**src/rtl/rpi_irq_pkg.sv**
```systemverilog
// rpi_irq_pkg: shared FSM state type and width helpers for the RPi interrupt clock generator.
// RPI_IRQ_CLK_ID_ENCODE_EN widens the pulse counter so the source index can be added to the burst length.
package rpi_irq_pkg;
  typedef enum logic [1:0] {IDLE, HIGH, LOW, GAP} state_t;
  function automatic int src_w(input int n);
    return (n > 1) ? $clog2(n) : 1;
  endfunction
  function automatic int cnt_w(input int bw, input int sw);
`ifdef RPI_IRQ_CLK_ID_ENCODE_EN
    return bw + sw;
`else
    return bw + 0 * sw;
`endif
  endfunction
endpackage

```
**src/rtl/rpi_irq_arbiter.sv**
```systemverilog
// rpi_irq_arbiter: fixed-priority (lowest index wins) one-hot grant and encoded index.
module rpi_irq_arbiter #(
  parameter int N = 4,
  parameter int W = 2
) (
  input  logic [N-1:0] req,
  output logic [N-1:0] gnt,
  output logic [W-1:0] idx
);
  assign gnt = req & (~req + N'(1));
  always_comb begin
    idx = '0;
    for (int i = N - 1; i >= 0; i--) if (req[i]) idx = W'(i);
  end
endmodule

```
**src/rtl/rpi_irq_clk_gen.sv**
```systemverilog
// rpi_irq_clk_gen: latches request edges, grants lowest pending source, emits a finite clk_out burst.
// Define RPI_IRQ_CLK_ID_ENCODE_EN to add the served source index to the pulse count.
module rpi_irq_clk_gen import rpi_irq_pkg::*; #(
  parameter int NUM_SRC = 4,
  parameter int DIV_W = 6,
  parameter int BURST_W = 4,
  parameter int GAP_CYC = 4,
  localparam int SRC_W = src_w(NUM_SRC),
  localparam int CNT_W = cnt_w(BURST_W, SRC_W)
) (
  input  logic               clk_in,
  input  logic               rst_in,
  input  logic               enable,
  input  logic [NUM_SRC-1:0] irq_req,
  input  logic [DIV_W-1:0]   div_half,
  input  logic [BURST_W-1:0] burst_len,
  output logic               clk_out,
  output logic               busy,
  output logic [SRC_W-1:0]   irq_id,
  output logic [NUM_SRC-1:0] irq_ack,
  output logic [NUM_SRC-1:0] pending
);
  localparam logic [DIV_W-1:0] GAP_L = DIV_W'(GAP_CYC);
  state_t state_q, state_d;
  logic clk_q, clk_d, busy_q, busy_d, grant, ph_done;
  logic [SRC_W-1:0] id_q, id_d, gnt_id;
  logic [NUM_SRC-1:0] ack_q, ack_d, pend_q, pend_d, req_q, gnt;
  logic [DIV_W-1:0] div_q, div_d, ph_q, ph_d;
  logic [BURST_W-1:0] len_q, len_d;
  logic [CNT_W-1:0] cnt_q, cnt_d, target;
  rpi_irq_arbiter #(.N(NUM_SRC), .W(SRC_W)) u_arb (.req(pend_q), .gnt(gnt), .idx(gnt_id));
`ifdef RPI_IRQ_CLK_ID_ENCODE_EN
  assign target = CNT_W'(len_q) + CNT_W'(id_q);
`else
  assign target = CNT_W'(len_q);
`endif
  assign grant = (state_q == IDLE) && enable && (|pend_q);
  assign ph_done = ph_q >= div_q;
  always_comb begin
    state_d = state_q;
    clk_d = clk_q;
    busy_d = busy_q;
    id_d = id_q;
    div_d = div_q;
    len_d = len_q;
    cnt_d = cnt_q;
    ack_d = '0;
    ph_d = (state_q == IDLE) ? ph_q : ph_q + DIV_W'(1);
    // a fresh edge is ORed in after the grant clear so a coincident re-request survives
    pend_d = (pend_q & ~(grant ? gnt : '0)) | (irq_req & ~req_q);
    case (state_q)
      IDLE: if (grant) begin
        state_d = HIGH;
        clk_d = 1'b1;
        busy_d = 1'b1;
        id_d = gnt_id;
        div_d = (div_half == '0) ? DIV_W'(1) : div_half;
        len_d = (burst_len == '0) ? BURST_W'(1) : burst_len;
        cnt_d = CNT_W'(1);
        ph_d = DIV_W'(1);
      end
      HIGH: if (ph_done) begin
        state_d = LOW;
        clk_d = 1'b0;
        ph_d = DIV_W'(1);
      end
      LOW: if (ph_done) begin
        ph_d = DIV_W'(1);
        state_d = (cnt_q < target) ? HIGH : GAP;
        clk_d = cnt_q < target;
        cnt_d = (cnt_q < target) ? cnt_q + CNT_W'(1) : cnt_q;
        ack_d = (cnt_q < target) ? '0 : NUM_SRC'(1) << id_q;
      end
      GAP: if (ph_q >= GAP_L) begin
        state_d = IDLE;
        busy_d = 1'b0;
      end
    endcase
  end
  always_ff @(posedge clk_in or posedge rst_in) begin
    if (rst_in) begin
      state_q <= IDLE;
      clk_q <= 1'b0;
      busy_q <= 1'b0;
      id_q <= '0;
      ack_q <= '0;
      pend_q <= '0;
      req_q <= '0;
      div_q <= DIV_W'(1);
      len_q <= BURST_W'(1);
      cnt_q <= '0;
      ph_q <= '0;
    end else begin
      state_q <= state_d;
      clk_q <= clk_d;
      busy_q <= busy_d;
      id_q <= id_d;
      ack_q <= ack_d;
      pend_q <= pend_d;
      req_q <= irq_req;
      div_q <= div_d;
      len_q <= len_d;
      cnt_q <= cnt_d;
      ph_q <= ph_d;
    end
  end
  assign clk_out = clk_q;
  assign busy = busy_q;
  assign irq_id = id_q;
  assign irq_ack = ack_q;
  assign pending = pend_q;
endmodule

```
**config.mk**
```make
export PLATFORM = ihp-sg13g2
export DESIGN_NAME = rpi_irq_clk_gen
export DESIGN_NICKNAME = d
export VERILOG_FILES = /design/src/rtl/rpi_irq_pkg.sv /design/src/rtl/rpi_irq_arbiter.sv /design/src/rtl/rpi_irq_clk_gen.sv
export SDC_FILE = /design/constraint.sdc
export NUM_CORES = 1
export LEC_CHECK = 0
export BUFFER_PORTS_ARGS = -buffer_cell sg13g2_buf_2
export CORE_ASPECT_RATIO = 0.7
export CORE_MARGIN = 17
export CORE_UTILIZATION = 55
export CTS_BUF_LIST = sg13g2_buf_8
export CTS_CLUSTER_DIAMETER = 80
export DETAILED_ROUTE_END_ITERATION = 12
export GPL_TIMING_DRIVEN = 1
export PLACE_DENSITY = 0.77
export SLEW_MARGIN = 40
export SYNTH_ARGS = -nofsm -noshare
export SYNTH_HDL_FRONTEND = slang
export SYNTH_SLANG_ARGS = --single-unit
export TNS_END_PERCENT = 20
```
**constraint.sdc**
```tcl
create_clock -name clk_in -period 1.7 [get_ports clk_in]
set_input_delay 0.255 -clock clk_in [delete_from_list [all_inputs] [get_ports clk_in]]
set_output_delay 0.255 -clock clk_in [all_outputs]
set_load 0.03 [all_outputs]
```
==> results of run 1 <==
logic make-up (layout without fill, tap and decap cells):
group           count (synthesis)  after routing  synth area share (%)
compound gates                 49             49                 14.69
mux                             6              6                 3.191
buf+inv                        31             75                 6.747
flops                          38             38                 53.67
simple gates                   79             79                 20.03
xor+xnor                        4              4                 1.674
power by group:
| part | switching, µW | internal, µW | total, µW |
|---|---|---|---|
| Sequential | 0.777 | 1160 | 1160 |
| Clock | 225 | 391 | 616 |
| Combinational | 18.1 | 12.9 | 31.0 |
| Total | 243 | 1560 | 1800 |
state kept, by name, summed over array words and instances, names as in the netlist:
signal,flops
busy,1
clk_out,1
cnt_q,4
div_q,6
irq_ack,4
irq_id,2
len_q,4
pending,4
ph_q,6
req_q,4
state_q,2
worst max-delay path: stages, from the launching register on:
cell and delay, ns:
dfrbpq_1 0.17, inv_1 0.08, a22oi_1 0.09, a221oi_1 0.43, or2_1 0.21, o21ai_1 0.09
a221oi_1 0.14
final timing paths:
kind / from / to / slack [ns]
hold / removal: irq_req[1] / req_q[1] / 0.18
setup reg to reg: ph_q[1] / state_q[1] / 0.34
max in group asynchronous: rst_in / state_q[1] / 0.87
setup / recovery: ph_q[1] / state_q[1] / 0.34
min in group asynchronous: rst_in / ph_q[2] / 0.33
hold reg to reg: req_q[1] / pending[1] / 0.26
metrics by stage:
| step | instances | hold WS (ns) | setup slack, ns |
|---|---|---|---|
| 2_1_floorplan | 207 | 0.2444 | 0.5763 |
| 3_3_place_gp | 240 | 0.2468 | 0.3483 |
| 3_5_place_dp | 240 | 0.2514 | 0.3559 |
| 4_1_cts | 251 | 0.1692 | 0.3405 |
| 5_1_grt | 251 | 0.1608 | 0.1876 |
| 6_report | 251 | 0.1773 | 0.3402 |
cell type report:
type / instances / share of cell area, %
clock buffers: 9 / 5.402
clock inverters: 2 / 0.2770
inverters: 24 / 3.324
multi-input cells: 138 / 34.95
flip-flops and latches: 38 / 47.37
repair buffers: 40 / 8.680
layer usage:
metal,part of all wire (%),up-vias,track usage (%)
Metal1,-,829,-
Metal2,50,684,15.39
Metal3,47,40,10.99
Metal4,3.2,0,0
Metal5,0,-,0
cells in the final DEF (no fill, tap or decap), types with 7 or more instances in the layout:
| cell | netlist | routed |
|---|---|---|
| o21ai_1 | 26 | 26 |
| inv_1 | 24 | 26 |
| buf_8 | 2 | 9 |
| a21o_1 | 7 | 7 |
| nor2_1 | 22 | 22 |
| a22oi_1 | 7 | 7 |
| nand2b_1 | 10 | 10 |
| nor3_1 | 10 | 10 |
| dfrbpq_1 | 38 | 38 |
| buf_1 | 0 | 12 |
| buf_2 | 3 | 28 |
| nand2_1 | 13 | 13 |
==> results.py, run 1 <==
metrics = {
    "logic_synthesis": {
        "netlist_instances": 207,
        "ys_top_cells_by_area": "dfrbpq_1, o21ai_1, nor2_1",
        "seq_area_frac_synth_pct": 53.67,
        "synth.most_common_cell": "dfrbpq_1",
        "syn_nets": 224,
        "yosysTopAreaCell": "dfrbpq_1",
        "avgSynthCellArea_um2": 16.76,
        "ys_types": 31,
        "syn_area_um2": 3469,
        "synth.top_cell.area_share_pct": 53.67,
        "synth_warnings": 1,
        "synth_commonest_cells": "dfrbpq_1, o21ai_1, inv_1",
        "synth_seq_cells": 38,
        "synthFlopType": "dfrbpq_1",
    },
    "drt": {
        "wl_metal2_um": 2758,
        "wl_metal4_um": 174,
        "avgRoutedWirePerCell_um": 21.97,
        "routed_wl_um": 5514,
        "vias": 1553,
        "drc_errors": 0,
        "metal3_length_um": 2581,
        "drt_iter0_drc": 90,
        "drt_pass1_iterations": 4,
        "vias_per_cell": 6.187,
        "ant_nets": 0,
    },
    "place": {
        "dp_hpwl_um": 4350,
        "dpl_cell_area_um2": 3707,
        "portBuffers": 28,
        "gp_congestion": 0.5124,
    },
    "cts": {
        "cts_htree_levels": 3,
        "cts_buffers": 9,
        "cts_setup_buffers": 0,
        "cts_buffer_depth": 2,
        "clock_sinks": 38,
        "cts-root-buf": "buf_8",
        "cts.hold.buffers_added": 0,
        "clkSlewWorstSetupHoldPaths_ns": 0.03,
        "cts_resized": 0,
        "clock_latency_ns": 0.17,
        "tritoncts": "built",
    },
    "die": {
        "rows": 17,
        "die_area_um2": 12950,
        "n_tap_cell": 0,
        "core_um2": 6076,
        "start_util_pct": 57.09,
        "die_w_um": 128.9,
        "die_y_um": 100.4,
        "pin_count": 29,
    },
    "cells_and_area": {
        "multi_input_area_um2": 1374,
        "area_growth_pct": 13.28,
        "final_nets": 268,
        "n_fill_cell": 308,
        "diodes": 0,
        "drive_gt1_share_pct": 16.33,
        "regArea_um2": 1862,
        "fin_util_pct": 64.68,
        "final_cell_area_um2": 3930,
    },
    "global_routing": {
        "track_usage_pct": 6.459,
        "grt_pass1_wl_um": 9043,
        "overflow": 0,
        "grt_pass1_vias": 1589,
        "antenna_found_initial": 0,
        "grt_max_degree": 9,
    },
    "worst_setup_path": {
        "r2r_cells": 6,
        "required_ns": 1.72,
        "end_kind": "register",
        "critPathKind": "reg2reg",
        "arrival_ns": 1.38,
        "cp_max_fo": 8,
        "worst_setup_path_start_kind": "register",
    },
    "sta": {
        "fin_tns_setup_ns": 0,
        "tightest_slew_ns": 0.4738,
        "max-slew-margin-rel_pct": 81.10,
        "period_share_pct": 79.99,
        "hold_viol_final": 0,
        "setup_violations": 0,
        "layout_min_cycle_time_ns": 1.360,
        "max_freq_ghz": 0.7354,
        "drv_fanout": 0,
        "slew_viol_final": 0,
        "clock_skew_ns": 0.001762,
        "rsz0062_at_grt": "no",
    },
    "outcome": {
        "status": "completed",
    },
    "power": {
        "cellLeakagePower_uw": 0.1578,
        "ir_worst_vdd_uv": 5339,
        "p_per_area_nw_per_um2": 459.1,
        "power.total_uw": 1804,
    },
    "min_path": {
        "hold_class": "in2reg",
        "holdPathStages": 1,
    },
    "flow_run": {
        "maxCapViolCount": 0,
    },
}
Power figures use the tool's default switching activity.
==> run 2, diff against run 1 <==
Clock period 1.7 ns to 1.31 ns, I/O delays scaled along.
==> run 2 against run 1 <==
  * Flip-flop and latch count stayed put
  * Sequential share of layout area decreased by 0.71 points
  * Non-clock buffer count up 5
  * Count of clock-buffer cells in the layout did not move
  * Utilization rose by 1.0 points
  * Critical endpoint is now ph_q[2]
  * Worst hold slack worse by 0.057 ns
  * Combinational power rose by 33%
  * Critical path depth did not move
  * Highest routed layer is now Metal5
  * Final area is 1.6% higher
  * Wire length increased by 2.1%
  * Sequential power grew 29%
  * Total power rose by 30%
==> results.py, run 2 (same netlist as run 1, synthesis figures left out) <==
metrics = {
    "power": {
        "p_per_area_nw_per_um2": 586.2,
        "cellLeakagePower_uw": 0.1543,
        "ir_worst_vdd_uv": 2942,
    },
    "sta": {
        "setup_violations": 0,
        "clock_skew_ns": 0.002529,
        "max-slew-margin-rel_pct": 89.12,
        "period_share_pct": 89.71,
        "max_freq_ghz": 0.8510,
        "tightest_slew_ns": 0.2729,
        "slew_viol_final": 0,
        "setup_slack_ns": 0.1349,
        "drv_fanout": 0,
        "layout_min_cycle_time_ns": 1.175,
        "hold_viol_final": 0,
        "rsz0062_at_grt": "no",
        "fin_tns_setup_ns": 0,
    },
    "worst_setup_path": {
        "end_kind": "register",
        "arrival_ns": 1.23,
        "cp_max_fo": 6,
        "required_ns": 1.36,
        "critPathKind": "reg2reg",
        "worst_setup_path_start_kind": "register",
    },
    "global_routing": {
        "grt_pass1_vias": 1592,
        "grt_max_degree": 9,
        "grt_pass1_wl_um": 9374,
        "overflow": 0,
        "antenna_found_initial": 0,
        "track_usage_pct": 6.687,
    },
    "outcome": {
        "status": "completed",
    },
    "min_path": {
        "hold_class": "in2reg",
    },
    "cells_and_area": {
        "mostFrequentLayoutCell": "dfrbpq_1",
        "final_nets": 273,
        "n_fill_cell": 314,
        "diodes": 0,
        "fin_util_pct": 65.72,
        "drive_gt1_share_pct": 19.14,
        "mostFrequentLayoutCells": "dfrbpq_1, buf_2, inv_1, o21ai_1, nor2_1",
        "final_cell_area_um2": 3993,
        "final_cell_count_no_fill": 256,
        "largestRegisters": "div_q x6, ph_q x6",
        "area_growth_pct": 15.11,
    },
    "die": {
        "die_y_um": 100.4,
        "pin_count": 29,
        "n_tap_cell": 0,
        "die_area_um2": 12950,
        "die_w_um": 128.9,
        "start_util_pct": 57.09,
        "rows": 17,
        "core_um2": 6076,
    },
    "cts": {
        "cts_buffer_depth": 2,
        "cts_htree_levels": 3,
        "clock_latency_ns": 0.17,
        "clock_sinks": 38,
        "cts-root-buf": "buf_8",
        "tritoncts": "built",
        "cts.hold.buffers_added": 0,
        "clkSlewWorstSetupHoldPaths_ns": 0.03,
        "cts_resized": 0,
        "cts_buffers": 9,
        "cts_setup_buffers": 0,
    },
    "place": {
        "portBuffers": 28,
        "dp.cells": 245,
        "gp_congestion": 0.4971,
        "dp_slack_ns": 0.07966,
        "dp_hpwl_um": 4495,
        "dpl_cell_area_um2": 3747,
    },
    "drt": {
        "drt_pass1_iterations": 4,
        "wl_metal4_um": 55,
        "wl_metal2_um": 2853,
        "metal3_length_um": 2705,
        "drc_errors": 0,
        "avgRoutedWirePerCell_um": 21.98,
        "drt_iter0_drc": 68,
        "vias": 1526,
        "vias_per_cell": 5.961,
        "ant_nets": 0,
        "routed_wl_um": 5628,
    },
    "flow_run": {
        "maxCapViolCount": 0,
    },
}
-- run 2: cell count changes in the layout (fill, tap and decap cells not counted) --
cell / before / now
buf_1: 12 / 14
buf_2: 28 / 31
dfrbpq_1: 38 / 37
dfrbpq_2: 0 / 1
nor2_1: 22 / 20
nor2_2: 0 / 2
nor4_1: 3 / 2
nor4_2: 0 / 1
or3_1: 2 / 1
or3_2: 0 / 1
-- run 2: path summary, 6_finish.rpt --
path                            start  depth (start not counted)  slack [ns]         end
max                           ph_q[5]                          6        0.13     ph_q[2]
min                        irq_req[1]                          1        0.12    req_q[1]
max reg2reg                   ph_q[5]                          6        0.13     ph_q[2]
min reg2reg                  req_q[3]                          1        0.26  pending[3]
max in group asynchronous      rst_in                          4        0.60    div_q[1]
min in group asynchronous      rst_in                          3        0.47  pending[1]
-- run 2: power by group --
part	switching, µW	internal (µW)
Sequential	0.948	1500
Combinational	24.0	17.1
Clock	290	508
-- run 2: area by class of cell --
| class | instances | area [µm²] | share of cell area, % |
|---|---|---|---|
| Inverter | 24 | 130.6 | 3.271 |
| Sequential cell | 38 | 1863 | 46.66 |
| Clock buffer | 9 | 212.3 | 5.316 |
| Multi-Input combinational cell | 138 | 1393 | 34.89 |
| Clock inverter | 2 | 10.89 | 0.2726 |
| Timing Repair Buffer | 45 | 382.8 | 9.587 |
-- run 2: critical path, stage by stage, from the launching register on --
cell	delay (ns)
dfrbpq_1	0.24
nand2b_1	0.09
and3_1	0.10
or3_2	0.22
nor3_1	0.20
or2_1	0.15
nor2_1	0.05
-- run 2: stage by stage --
stage	power, µW	hold slack, ns
6_report	2341	0.1208
5_1_grt	2410	0.1061
4_1_cts	2361	0.1128
3_5_place_dp	1554	0.2524
3_3_place_gp	1553	0.2464
2_1_floorplan	1526	0.2287
-- run 2: per-layer routing --
layer / share of wire [%] / GRT usage (%) / up-vias
Metal1: - / - / 833
Metal2: 51 / 15.89 / 681
Metal3: 48 / 11.42 / 10
Metal4: 0.98 / 0 / 2
Metal5: 0.23 / 0 / -
==> run 3, diff against run 2 <==
Settings changed: BUFFER_PORTS_ARGS -buffer_cell sg13g2_buf_2 to not set, DONT_BUFFER_PORTS set to 1, PLACE_DENSITY 0.77 to 0.72.
==> run 3 against run 2 <==
  * Clock power decreased by 0.5%
  * Worst hold slack worse by 0.066 ns
  * Die area is the same
  * Sequential share of layout area grew 2.5 points
  * Setup slack got worse by 0.042 ns
  * Clock skew about the same
  * Critical path type unchanged
  * Largest power group unchanged
==> results.py, run 3 (same netlist as run 1, synthesis figures left out) <==
metrics = {
    "worst_setup_path": {
        "max_stage_delay_ns": 0.25,
        "cp_max_fo": 8,
        "worst-path-buf-inv": 1,
        "required_ns": 1.36,
        "path_delay_family": "simple AND/OR/NAND/NOR gates",
        "crit_slowest_cell": "dfrbpq_1",
        "worstPathCellList": "buf_2, or2_2, and4_1, and2_1, nand2_1, xor2_1, nor2_1",
        "worst_setup_path_start_kind": "register",
        "critPathKind": "reg2reg",
        "end_kind": "register",
        "arrival_ns": 1.27,
    },
    "drt": {
        "vias_per_cell": 6.330,
        "vias": 1475,
        "avgRoutedWirePerCell_um": 23.49,
        "drt_iter0_drc": 142,
        "ant_nets": 0,
        "routed_wl_um": 5473,
        "drt_pass1_iterations": 4,
        "drc_errors": 0,
    },
    "cts": {
        "cts_htree_levels": 3,
        "clock_latency_ns": 0.17,
        "clock_sinks": 38,
        "cts-root-buf": "buf_8",
        "cts_buffer_depth": 2,
        "tritoncts": "built",
        "cts_buffers": 9,
        "clkSlewWorstSetupHoldPaths_ns": 0.03,
    },
    "cells_and_area": {
        "final_nets": 250,
        "diodes": 0,
        "mostFrequentLayoutCell": "dfrbpq_1",
        "final_cell_area_um2": 3788,
        "mostFrequentLayoutCells": "dfrbpq_1, inv_1, o21ai_1",
        "n_fill_cell": 304,
        "drive_gt1_share_pct": 9.013,
        "largestRegisters": "div_q x6, ph_q x6",
        "area_growth_pct": 9.205,
    },
    "place": {
        "dp_hpwl_um": 4361,
        "portBuffers": 0,
        "gp_congestion": 0.4716,
        "dp_slack_ns": 0.07801,
        "dpl_cell_area_um2": 3534,
    },
    "die": {
        "die_y_um": 100.4,
        "die_area_um2": 12950,
        "die_w_um": 128.9,
        "n_tap_cell": 0,
        "pin_count": 29,
        "core_um2": 6076,
        "rows": 17,
        "start_util_pct": 57.09,
    },
    "global_routing": {
        "antenna_found_initial": 0,
        "use_metal4_pct": 0,
        "grt_pass1_wl_um": 8928,
        "overflow": 0,
        "grt_max_degree": 9,
        "track_usage_pct": 6.492,
        "metal3_usage_pct": 10.37,
        "grt_pass1_vias": 1513,
        "top_usage_layer": "Metal2",
        "metal2_usage_pct": 16.38,
    },
    "sta": {
        "max_freq_ghz": 0.8215,
        "drv_fanout": 0,
        "setup_slack_ns": 0.09272,
        "fin_tns_setup_ns": 0,
        "tightest_slew_ns": 0.2669,
        "rsz0062_at_grt": "no",
        "slew_viol_final": 0,
        "layout_min_cycle_time_ns": 1.217,
        "clock_skew_ns": 0.002784,
        "max-slew-margin-rel_pct": 89.36,
        "period_share_pct": 92.92,
        "setup_violations": 0,
        "hold_viol_final": 0,
    },
    "power": {
        "p_per_area_nw_per_um2": 612.3,
        "cellLeakagePower_uw": 0.1649,
        "ir_worst_vdd_uv": 3883,
    },
    "min_path": {
        "hold_class": "in2reg",
    },
    "outcome": {
        "status": "completed",
    },
    "flow_run": {
        "maxCapViolCount": 0,
    },
}
-- run 3: where the power goes --
part | total, µW | switching, µW | internal [µW]
Combinational | 23.3 | 16.9 | 6.41
Clock | 794 | 287 | 507
Sequential | 1500 | 0.877 | 1500
-- run 3: through the flow --
stage | hold WS (ns) | std cells | util (%) | total power, µW
4_1_cts | 0.04480 | 232 | 61.84 | 2335
3_3_place_gp | 0.2292 | 221 | 58.17 | 1536
2_1_floorplan | 0.2287 | 207 | - | 1526
5_1_grt | 0.03438 | 233 | 62.35 | 2387
3_5_place_dp | 0.2291 | 221 | 58.17 | 1537
6_report | 0.05460 | 233 | 62.35 | 2320
-- run 3: routing by layer --
layer | routed length (µm) | share of wire [%]
Metal4 | 60 | 1.1
Metal3 | 2555 | 47
Metal2 | 2857 | 52
Metal5 | 0 | 0
-- run 3: cell type report --
cell class | instances | area [µm²] | area share [%]
clock buffer | 9 | 212.3 | 5.603
clock inverter | 2 | 10.89 | 0.2874
inverter | 24 | 130.6 | 3.448
timing repair buffer | 22 | 183.3 | 4.837
sequential | 38 | 1863 | 49.19
multi-input combinational | 138 | 1388 | 36.64
-- run 3: worst register-to-register path, delay by kind of cell, from the launching register on --
family,cells,stage delay [ns]
XOR/XNOR,1,0.11
buffers and inverters,1,0.13
flip-flops,1,0.25
AND/OR/NAND/NOR,5,0.61
-- run 3: what timing repair did --
item / CTS / global route
setup endpoints to repair: 0 / 10
gates resized for setup: 0 / 6
hold buffers: 0 / 0
setup buffers: 0 / 1
-- run 3: worst paths after layout --
kind	startpoint	end	slack (ns)	depth (start not counted)
worst max-delay path	state_q[1]	ph_q[5]	0.09	7
worst min-delay path	irq_req[3]	req_q[3]	0.05	0
worst max register to register	state_q[1]	ph_q[5]	0.09	7
worst min register to register	req_q[1]	pending[1]	0.26	1
max in group asynchronous	rst_in	clk_out	0.69	3
min in group asynchronous	rst_in	req_q[1]	0.24	1
